==> config.mk <==
export PLATFORM = ihp-sg13g2
export DESIGN_NAME = serial_subtractor
export DESIGN_NICKNAME = d
export VERILOG_FILES = /design/src/rtl/serial_subtractor.sv
export SDC_FILE = /design/constraint.sdc
export NUM_CORES = 1
export LEC_CHECK = 0
export BUFFER_PORTS_ARGS = -buffer_cell sg13g2_buf_2
export CORE_MARGIN = 20
export CORE_UTILIZATION = 50
export CTS_CLUSTER_SIZE = 7
export DETAILED_ROUTE_END_ITERATION = 16
export GPL_ROUTABILITY_DRIVEN = 1
export PLACE_DENSITY = 0.73
export SLEW_MARGIN = 20
export SYNTH_ARGS = -nofsm -noshare
export SYNTH_HDL_FRONTEND = slang
export SYNTH_SLANG_ARGS = --single-unit
==> constraint.sdc <==
create_clock -name clk -period 1.2 [get_ports clk]
set_clock_uncertainty 0.05 [all_clocks]
set_input_delay 0.18 -clock clk [delete_from_list [all_inputs] [get_ports clk]]
set_output_delay 0.18 -clock clk [all_outputs]
set_load 0.01 [all_outputs]
==> src/rtl/serial_subtractor.sv <==
// Bit-serial A-B-BIN, LSB first, one borrow FF; signed overflow flag under SERIAL_SUB_OVF_EN.
// Latency: WIDTH SHIFT cycles after accept, then DONE until taken.
// Backpressure: result held in DONE while out_ready=0; no new operands accepted until handoff.
module serial_subtractor #(
  parameter int WIDTH = 8
) (
  input  logic             clk,
  input  logic             rst_n,
  input  logic             in_valid,
  output logic             in_ready,
  input  logic [WIDTH-1:0] a,
  input  logic [WIDTH-1:0] b,
  input  logic             bin,
  output logic             out_valid,
  input  logic             out_ready,
  output logic [WIDTH-1:0] diff,
  output logic             bout,
  output logic             ovf
);

  localparam int CW = (WIDTH > 1) ? $clog2(WIDTH) : 1;

  typedef enum logic [1:0] {IDLE, SHIFT, DONE} state_t;

  state_t           state, state_nxt;
  logic [WIDTH-1:0] a_sr, b_sr, diff_q;
  logic [CW-1:0]    cnt;
  logic             borrow, bout_q;
  logic             x, y, d, borrow_nxt, last_step, accept, handoff;

  assign in_ready  = (state == IDLE) && rst_n;
  assign out_valid = (state == DONE);
  assign diff      = diff_q;
  assign bout      = bout_q;

  always_comb begin
    x          = a_sr[0];
    y          = b_sr[0];
    d          = x ^ y ^ borrow;
    borrow_nxt = (~x & y) | (~(x ^ y) & borrow);
    last_step  = (cnt == CW'(WIDTH - 1));
    accept     = in_valid && in_ready;
    handoff    = out_valid && out_ready;
  end

  always_comb begin
    state_nxt = state;
    case (state)
      IDLE:    if (accept) state_nxt = SHIFT;
      SHIFT:   if (last_step) state_nxt = DONE;
      DONE:    if (handoff) state_nxt = IDLE;
      default: state_nxt = IDLE;
    endcase
  end

  always_ff @(posedge clk or negedge rst_n) begin
    if (!rst_n) state <= IDLE;
    else        state <= state_nxt;
  end

  // a_sr doubles as the result shift register: each step consumes a_sr[0]
  // and inserts the new difference bit at the MSB.
  always_ff @(posedge clk or negedge rst_n) begin
    if (!rst_n) begin
      a_sr   <= '0;
      b_sr   <= '0;
      cnt    <= '0;
      borrow <= 1'b0;
      diff_q <= '0;
      bout_q <= 1'b0;
    end else begin
      case (state)
        IDLE: begin
          if (accept) begin
            a_sr   <= a;
            b_sr   <= b;
            borrow <= bin;
            cnt    <= '0;
          end
        end
        SHIFT: begin
          a_sr   <= {d, a_sr[WIDTH-1:1]};
          b_sr   <= {1'b0, b_sr[WIDTH-1:1]};
          borrow <= borrow_nxt;
          cnt    <= last_step ? '0 : cnt + 1'b1;
          if (last_step) begin
            diff_q <= {d, a_sr[WIDTH-1:1]};
            bout_q <= borrow_nxt;
          end
        end
        default: ;
      endcase
    end
  end

`ifdef SERIAL_SUB_OVF_EN
  logic a_msb, b_msb, ovf_q;

  // On the last step d is the result sign bit.
  always_ff @(posedge clk or negedge rst_n) begin
    if (!rst_n) begin
      a_msb <= 1'b0;
      b_msb <= 1'b0;
      ovf_q <= 1'b0;
    end else if (accept) begin
      a_msb <= a[WIDTH-1];
      b_msb <= b[WIDTH-1];
    end else if ((state == SHIFT) && last_step) begin
      ovf_q <= (a_msb != b_msb) && (d != a_msb);
    end
  end

  assign ovf = ovf_q;
`else
  assign ovf = 1'b0;
`endif

endmodule

==> flow_summary.yaml, run 1 <==
floorplan:
  taps: 0
  die_h_um: 113
  rows: 18
  initial_core_util_pct: 53.6
  die_width_um: 113
  io_pins: 33
  coreArea_um2: 4930
  dieArea_um2: 12700
global_route:
  grt_max_degree: 9
  grt_usage_pct: 5.17
  grt_pass1_wl_mm: 6.90
  antenna_found_initial: 0
  grt_overflow: 0
  grt_pass1_vias: 1059
final_layout:
  nFillCells: 249
  drive_gt1_share_pct: 29.4
  antenna_cells: 0
  final_nets: 182
  area_delta_synth_final_pct: 15.9
  stdcell_count: 160
worst_setup_path:
  cp_slowest_stage_delay_ns: 0.22
  ff2ff_setup_slack_ns: 0.08
  crit_end: "diff[1]"
  critPathTopFamily: "simple AND/OR/NAND/NOR gates"
  critPathLaunch: "state[0]"
  crit_buf_inv: 1
  crit_arrival_ns: 1.16
  start_kind: "flip-flop"
  cp_cell_sequence: "nor2b_2, nand3_1, nor2_2, buf_4, mux2_1"
  cp_data_required_time_ns: 1.25
  r2r_end: "diff[1]"
  worst_r2r_startpoint: "state[0]"
  cp.depth: 5
  path_max_fanout: 8
  setup.worst_path.end_class: "flip-flop"
  critPathKind: "reg -> reg"
  cp_slowest_cell: "dfrbpq_1"
  rr_worst_depth: 5
timing:
  fin_ws_ns: 0.0838
  tns_ns: 0
  period_needed_ns: 1.12
  rsz0062_at_grt: "false"
  post-route-period-util_pct: 93.0
  drv_slew: 0
  drv_fanout: 0
  hold_viol_final: 0
  relSlewSlack_pct: 89.9
  tightest_slew_ns: 0.253
  fmax_mhz: 896
  setup_violations: 0
status:
  outcome: "completed"
synth:
  yosysMostFrequentCell: "mux2_1"
  yosysWarnings: 1
  yosysTopAreaCell: "dfrbpq_1"
  synth_ff_type: "dfrbpq_1"
  netlist_instances: 114
  synth_area_per_cell_um2: 23.2
  yosys.cell_types.count: 23
  yosysTopAreaCellShare_pct: 57.5
  ys_ff_latch: 31
  synthMuxAreaShare_pct: 25.4
  synth_area_leaders: "dfrbpq_1 57%, mux2_1 25%, buf_8 1.8%"
  synth_comb_area_leader: "multiplexers"
  synth_commonest_cells: "37 x mux2_1, 31 x dfrbpq_1, 5 x inv_1, 5 x o21ai_1"
  synth_area_um2: 2640
  yosys.area_share.xor_xnor_pct: 1.10
  ys_seq_area_share_pct: 57.5
  synth_compound_area_share_pct: 4.46
  synth-simple-area-share_pct: 7.07
  syn-num-nets: 135
cts:
  h-tree-depth: 3
  cts_made_buffers: 9
  cts_hold_buf: 0
  cts_root_buffer: "buf_4"
  cts_tree: "done"
  cts_resized: 0
  insertion_delay_ns: 0.22
  clock-sinks: 31
  cts.clk_slew.worst_paths_ns: 0.04
  cts_setup_buffers: 0
  cts_max_path_buffers: 2
route:
  num_vias: 961
  dr.pass1.iters: 4
  dr_wl_metal3_mm: 2.06
  wl_metal4_um: 26
  antenna_left: 0
  post-route-drc-count: 0
  vias_per_cell: 6.01
  wl_metal2_mm: 2.23
  avgRoutedWirePerCell_um: 27.0
  wirelength_mm: 4.31
  drt_iter0_drc: 18
flow_run:
  drv_cap: 0
min_path:
  hold_path.class: "in -> reg"
placement:
  dpl_worst_slack_ns: 0.0787
  place.detailed.hpwl_mm: 3.36
  place_congestion: 0.515
  place_inst: 150
  numPortBuffers: 31
power_and_ir_drop:
  irDropWorstVdd_mv: 10.6
  leakagePower_nw: 135
  p_total_mw: 4.04
  powerDensity_nw_per_um2: 1320
## cell families (layout without fill, tap and decap cells)
logic type	count (synthesis)	in the layout
xor gates and xnor gates	2	2
muxes	37	37
AOI/OAI and AO/OA	12	12
buffers and inverters	10	56
other	1	1
and+or+nand+nor	21	21
DFF	31	31
## how the worst min path moves through the flow
stage,startpoint,end,slack [ns],cells after the start
3_3_place_gp,diff[2],diff[2],0.26,1
2_1_floorplan,rst_n,a_sr[0],0.23,0
5_1_grt,bin,borrow,0.09,3
6_report,bin,borrow,0.09,3
4_1_cts,bin,borrow,0.09,3
3_5_place_dp,diff[4],diff[4],0.26,1
## per-layer routing
layer   global-route usage, %  share of wire [%]  up-vias
Metal1                      -                  -      512
Metal2                   13.0                 52      440
Metal3                   8.28                 48        9
Metal4                      0               0.60        0
Metal5                      0                  0        -
## state kept, by name (all words and copies together) (netlist names)
name    flops
state       2
b_sr        8
borrow      1
cnt         3
diff        8
bout        1
a_sr        8
## worst min-delay path, stage by stage
cell	delay, ns
buf_2	0.06
inv_1	0.03
a221oi_1	0.05
## power by group
| part | internal, mW | switching (mW) |
|---|---|---|
| Sequential | 2.09 | 0.222 |
| Clock | 0.276 | 0.234 |
| Combinational | 0.747 | 0.472 |
| Total | 3.11 | 0.928 |
## area by class of cell
type | instances | area [um2] | area share (%)
flip-flops and latches | 31 | 1520 | 49.6
multi-input cells | 72 | 1010 | 32.8
repair buffers | 41 | 367 | 12.0
clock buffers | 9 | 131 | 4.27
inverters | 5 | 27.2 | 0.889
tie cells | 1 | 7.26 | 0.237
clock inverters | 1 | 5.44 | 0.178
## cells in the final DEF, fill, tap and decap left out
cell type	n
nor2_1	3
mux2_1	37
buf_1	6
dfrbpq_1	31
a221oi_1	1
o21ai_1	5
nand2_1	4
tielo	1
nand2b_1	3
nand3_1	1
nor3_1	2
a21oi_1	4
nor2b_1	2
xnor2_1	2
buf_2	34
a22oi_1	2
nor2_2	2
buf_4	10
or2_1	1
and2_1	1
nor2b_2	1
inv_1	6
nand4_1	1
## metrics by stage
stage	instance area [um2]	hold WS, ns	utilization [%]
detailed placement	2920	0.258	59.2
global route	3060	0.0875	62.1
global placement	2920	0.258	59.2
finish	3060	0.0876	62.1
CTS	3060	0.0852	62.0
floorplan	2640	0.227	-
Note: power is estimated with default switching activity, not from simulation.
==> run 2, diff against run 1 <==
--- a/config.mk
+++ b/config.mk
@@ -7,11 +7,11 @@
 export LEC_CHECK = 0
 export BUFFER_PORTS_ARGS = -buffer_cell sg13g2_buf_2
 export CORE_MARGIN = 20
-export CORE_UTILIZATION = 50
+export CORE_UTILIZATION = 44
 export CTS_CLUSTER_SIZE = 7
 export DETAILED_ROUTE_END_ITERATION = 16
 export GPL_ROUTABILITY_DRIVEN = 1
-export PLACE_DENSITY = 0.73
+export PLACE_DENSITY = 0.66
 export SLEW_MARGIN = 20
 export SYNTH_ARGS = -nofsm -noshare
 export SYNTH_HDL_FRONTEND = slang
==> flow_summary.yaml, run 2 (same netlist as run 1, synthesis figures left out) <==
final_layout:
  final_nets: 185
  final_common_cell: "mux2_1"
  regArea_um2: 1520
  antenna_cells: 0
  multi_input_comb_area_um2: 1010
  layout_common_cells: "37 x mux2_1, 33 x buf_2, 31 x dfrbpq_1"
  area_delta_synth_final_pct: 16.6
  nFillCells: 306
  drive_gt1_share_pct: 28.2
timing:
  setup_violations: 0
  post-route-period-util_pct: 90.4
  tns_ns: 0
  tightest_slew_ns: 0.228
  fmax_mhz: 921
  hold_viol_final: 0
  fin_ws_ns: 0.115
  drv_slew: 0
  period_needed_ns: 1.09
  relSlewSlack_pct: 90.9
  rsz0062_at_grt: "false"
  drv_fanout: 0
min_path:
  hold_path_end: "b_sr[7]"
  worstHoldStart: "b[7]"
  hold_depth: 3
  hold_path.class: "in -> reg"
route:
  wl_metal2_mm: 2.41
  post-route-drc-count: 0
  num_vias: 967
  wl_metal4_um: 30
  antenna_left: 0
  drt_iter0_drc: 29
  wirelength_mm: 4.54
  dr.pass1.iters: 4
  dr_wl_metal3_mm: 2.10
  avgRoutedWirePerCell_um: 27.8
  vias_per_cell: 5.93
worst_setup_path:
  cp_data_required_time_ns: 1.25
  worst_r2r_startpoint: "state[0]"
  critPathKind: "reg -> reg"
  start_kind: "flip-flop"
  r2r_end: "a_sr[4]"
  crit_arrival_ns: 1.14
  path_max_fanout: 7
  ff2ff_setup_slack_ns: 0.11
  setup.worst_path.end_class: "flip-flop"
  rr_worst_depth: 5
power_and_ir_drop:
  p_seq_share_pct: 57.0
  power.internal_mw: 3.11
  irDropWorstVdd_mv: 4.72
  clkPwrFrac_pct: 12.6
  p_sw_mw: 0.927
  powerDensity_nw_per_um2: 1310
  p_sw_share_pct: 22.9
  power.share.combinational_pct: 30.4
  leakagePower_nw: 172
floorplan:
  initial_core_util_pct: 47.6
  rows: 19
  io_pins: 33
  die_h_um: 117
  dieArea_um2: 13800
  coreArea_um2: 5550
  taps: 0
  die_width_um: 117
placement:
  numPortBuffers: 31
  place_congestion: 0.487
  place.detailed.hpwl_mm: 3.50
  dpl_worst_slack_ns: 0.0749
flow_run:
  drv_cap: 0
global_route:
  antenna_found_initial: 0
  grt_usage_pct: 4.97
  grt_pass1_wl_mm: 7.19
  grt_overflow: 0
  grt_max_degree: 9
  grt_pass1_vias: 1125
cts:
  h-tree-depth: 3
  cts_root_buffer: "buf_4"
  cts_hold_buf: 0
  insertion_delay_ns: 0.22
  cts.clk_slew.worst_paths_ns: 0.04
  cts_tree: "done"
  clock-sinks: 31
  cts_made_buffers: 9
  cts_max_path_buffers: 2
status:
  outcome: "completed"
run 2: repair_timing:
action,in CTS,in global routing
setup endpoints to repair,0,4
endpoints found under the hold margin,0,0
gates resized for setup,0,1
setup buffers,0,0
run 2: worst max path at each step:
stage               slack, ns  cells after the start  endpoint      from
floorplan                0.20                      5      bout  state[0]
global placement         0.15                      5   b_sr[6]     rst_n
detailed placement       0.07                      5   b_sr[5]  state[0]
CTS                      0.08                      5   b_sr[1]  state[0]
global route             0.03                      5   a_sr[6]  state[0]
finish                   0.11                      5   a_sr[4]  state[0]
run 2: metrics by stage:
step                      instances  power (mW)  hold slack [ns]  utilization [%]  area [um2]
after global placement          153        3.51            0.257             53.0        2940
after global routing            163        4.28           0.0797             55.5        3080
final                           163        4.04           0.0980             55.5        3080
after detailed placement        153        3.56            0.260             53.0        2940
after floorplan                 114        3.23            0.227                -        2640
after CTS                       163        4.09           0.0877             55.5        3080
run 2: per-layer routing:
metal | global-route usage [%] | share of wire [%] | vias up
Metal5 | 0 | 0 | -
Metal4 | 0 | 0.66 | 0
Metal3 | 8.25 | 46 | 12
Metal2 | 12.1 | 53 | 434
Metal1 | - | - | 521
run 2: worst max-delay path, stage by stage (launching register included):
cell	delay, ns
dfrbpq_1	0.19
buf_1	0.14
nand2b_1	0.15
buf_1	0.17
mux2_1	0.15
mux2_1	0.12
run 2: cell type report:
class                           count  area share, %
Sequential cell                    31           49.3
Multi-Input combinational cell     72           32.6
Timing Repair Buffer               44           12.5
Clock buffer                        9           4.24
Inverter                            5          0.883
Tie cell                            1          0.236
Clock inverter                      1          0.177
run 2: power groups by stage:
stage	logic [mW]	registers (mW)	clock network [mW]
after floorplan	0.946	2.29	0
after global placement	1.21	2.31	0
after detailed placement	1.24	2.32	0
after CTS	1.25	2.31	0.528
after global routing	1.36	2.35	0.561
final	1.23	2.30	0.510
==> run 3, diff against run 2 <==
--- a/config.mk
+++ b/config.mk
@@ -5,13 +5,14 @@
 export SDC_FILE = /design/constraint.sdc
 export NUM_CORES = 1
 export LEC_CHECK = 0
+export ABC_AREA = 1
 export BUFFER_PORTS_ARGS = -buffer_cell sg13g2_buf_2
 export CORE_MARGIN = 20
 export CORE_UTILIZATION = 44
 export CTS_CLUSTER_SIZE = 7
 export DETAILED_ROUTE_END_ITERATION = 16
 export GPL_ROUTABILITY_DRIVEN = 1
-export PLACE_DENSITY = 0.66
+export PLACE_DENSITY = 0.65
 export SLEW_MARGIN = 20
 export SYNTH_ARGS = -nofsm -noshare
 export SYNTH_HDL_FRONTEND = slang
==> flow_summary.yaml, run 3 <==
synth:
  synth_area_um2: 2680
  netlist_instances: 175
  yosysWarnings: 1
  yosysTopAreaCellShare_pct: 56.7
  yosys.cell_types.count: 18
  synth_compound_area_share_pct: 15.0
  yosys.area_share.xor_xnor_pct: 0
  synth_area_leaders: "dfrbpq_1 57%, o21ai_1 11%, nand2_1 9.8%"
  ys_seq_area_share_pct: 56.7
  synth_commonest_cells: "36 x nand2_1, 31 x dfrbpq_1, 31 x o21ai_1"
  synthMuxAreaShare_pct: 0
  synth_ff_type: "dfrbpq_1"
  synth_area_per_cell_um2: 15.3
  syn-num-nets: 196
  synth_comb_area_leader: "simple AND/OR/NAND/NOR gates"
  yosysTopAreaCell: "dfrbpq_1"
  synth-simple-area-share_pct: 21.2
  yosysMostFrequentCell: "nand2_1"
  ys_ff_latch: 31
power_and_ir_drop:
  powerDensity_nw_per_um2: 1250
  irDropWorstVdd_mv: 14.4
  p_sw_mw: 1.12
  power.share.combinational_pct: 29.5
  leakagePower_nw: 167
  p_seq_share_pct: 57.2
  p_sw_share_pct: 28.5
  clkPwrFrac_pct: 13.3
  power.internal_mw: 2.81
worst_setup_path:
  ff2ff_setup_slack_ns: 0.12
  path_max_fanout: 8
  cp_data_required_time_ns: 1.24
  rr_worst_depth: 6
  start_kind: "flip-flop"
  worst_r2r_startpoint: "state[0]"
  r2r_end: "b_sr[2]"
  crit_arrival_ns: 1.12
  critPathKind: "reg -> reg"
  setup.worst_path.end_class: "flip-flop"
floorplan:
  dieArea_um2: 13900
  die_width_um: 118
  io_pins: 33
  initial_core_util_pct: 48.0
  coreArea_um2: 5580
  taps: 0
  rows: 19
  die_h_um: 118
global_route:
  grt_max_degree: 9
  grt_pass1_vias: 1258
  grt_pass1_wl_mm: 7.54
  grt_usage_pct: 4.99
  grt_overflow: 0
  antenna_found_initial: 0
min_path:
  worstHoldStart: "out_ready"
  hold_path.class: "in -> reg"
  hold_depth: 3
  hold_path_end: "state[1]"
status:
  outcome: "completed"
cts:
  cts_max_path_buffers: 2
  cts_resized: 0
  insertion_delay_ns: 0.22
  cts_hold_buf: 0
  h-tree-depth: 3
  cts_root_buffer: "buf_4"
  clock-sinks: 31
  cts_tree: "done"
  cts.clk_slew.worst_paths_ns: 0.04
  cts_setup_buffers: 0
  cts_made_buffers: 9
timing:
  tightest_slew_ns: 0.206
  drv_slew: 0
  tns_ns: 0
  drv_fanout: 0
  hold_viol_final: 0
  setup_violations: 0
  relSlewSlack_pct: 91.8
  post-route-period-util_pct: 90.1
  hold_ws_ns: 0.0971
  fmax_mhz: 925
  period_needed_ns: 1.08
  rsz0062_at_grt: "false"
route:
  dr.pass1.iters: 4
  vias_per_cell: 5.56
  drt_iter0_drc: 47
  antenna_left: 0
  num_vias: 1246
  avgRoutedWirePerCell_um: 21.2
  wirelength_mm: 4.75
  post-route-drc-count: 0
final_layout:
  layout_common_cells: "36 x nand2_1, 33 x buf_2, 31 x o21ai_1, 31 x dfrbpq_1, 18 x inv_1"
  area_delta_synth_final_pct: 17.4
  antenna_cells: 0
  drive_gt1_share_pct: 21.9
  final_common_cell: "nand2_1"
  stdcell_count: 224
  final_nets: 246
placement:
  numPortBuffers: 31
  place_inst: 214
  place_congestion: 0.493
  place.detailed.hpwl_mm: 3.70
flow_run:
  drv_cap: 0
-- run 3: changes by cell type in the layout (fill, tap and decap cells not counted), moves of 6 or more --
cell	change
mux2_1	-37
nand2_1	+32
o21ai_1	+26
nor2_1	+13
inv_1	+12
a21oi_1	+8
nand2b_1	+6
-- run 3: logic make-up after synthesis --
group / count (synthesis)
AOI/OAI and AO/OA: 44
and+or+nand+nor: 72
other: 1
buffers and inverters: 27
DFF: 31
-- run 3: final cells by class --
class | count | area (um2)
multi-input combinational | 116 | 971
inverter | 19 | 111
sequential | 31 | 1520
tie | 1 | 7.26
fill | 325 | 2440
timing repair buffer | 47 | 401
clock inverter | 1 | 5.44
clock buffer | 9 | 131
-- run 3: critical path, stage by stage (launching register included) --
cell      delay [ns]
dfrbpq_1        0.24
nand2_2         0.12
buf_1           0.16
buf_1           0.16
nand2b_1        0.07
o21ai_1         0.06
o21ai_1         0.09
-- run 3: through the flow --
step                      worst slack [ns]  utilization [%]  cell area [um2]  total power, mW
final                                0.119             56.3             3140             3.93
after global routing                0.0165             56.3             3140             4.19
after CTS                            0.115             56.3             3140             3.96
after detailed placement             0.121             53.9             3010             3.43
after global placement               0.172             53.9             3010             3.39
after floorplan                      0.386                -             2680             3.04
-- run 3: per-layer routing --
| layer | routed length (um) | part of all wire (%) | global-route usage, % | up-vias |
|---|---|---|---|---|
| Metal1 | - | - | - | 678 |
| Metal3 | 2090 | 44 | 8.27 | 24 |
| Metal5 | 0 | 0 | 0 | - |
| Metal2 | 2590 | 55 | 12.2 | 544 |
| Metal4 | 64 | 1.3 | 0 | 0 |
-- run 3: worst max-delay path by stage --
stage | from | endpoint | cells past startpoint
floorplan | state[0] | bout | 5
detailed placement | state[1] | b_sr[2] | 7
finish | state[0] | b_sr[2] | 6
CTS | state[0] | b_sr[2] | 6
global placement | state[0] | b_sr[5] | 6
global route | state[0] | b_sr[2] | 6
-- run 3: power by group through the flow --
stage | Clock (mW) | Sequential (mW) | Combinational (mW)
5_1_grt | 0.577 | 2.28 | 1.33
3_5_place_dp | 0 | 2.26 | 1.17
3_3_place_gp | 0 | 2.25 | 1.13
4_1_cts | 0.533 | 2.25 | 1.17
6_report | 0.522 | 2.25 | 1.16
2_1_floorplan | 0 | 2.25 | 0.796
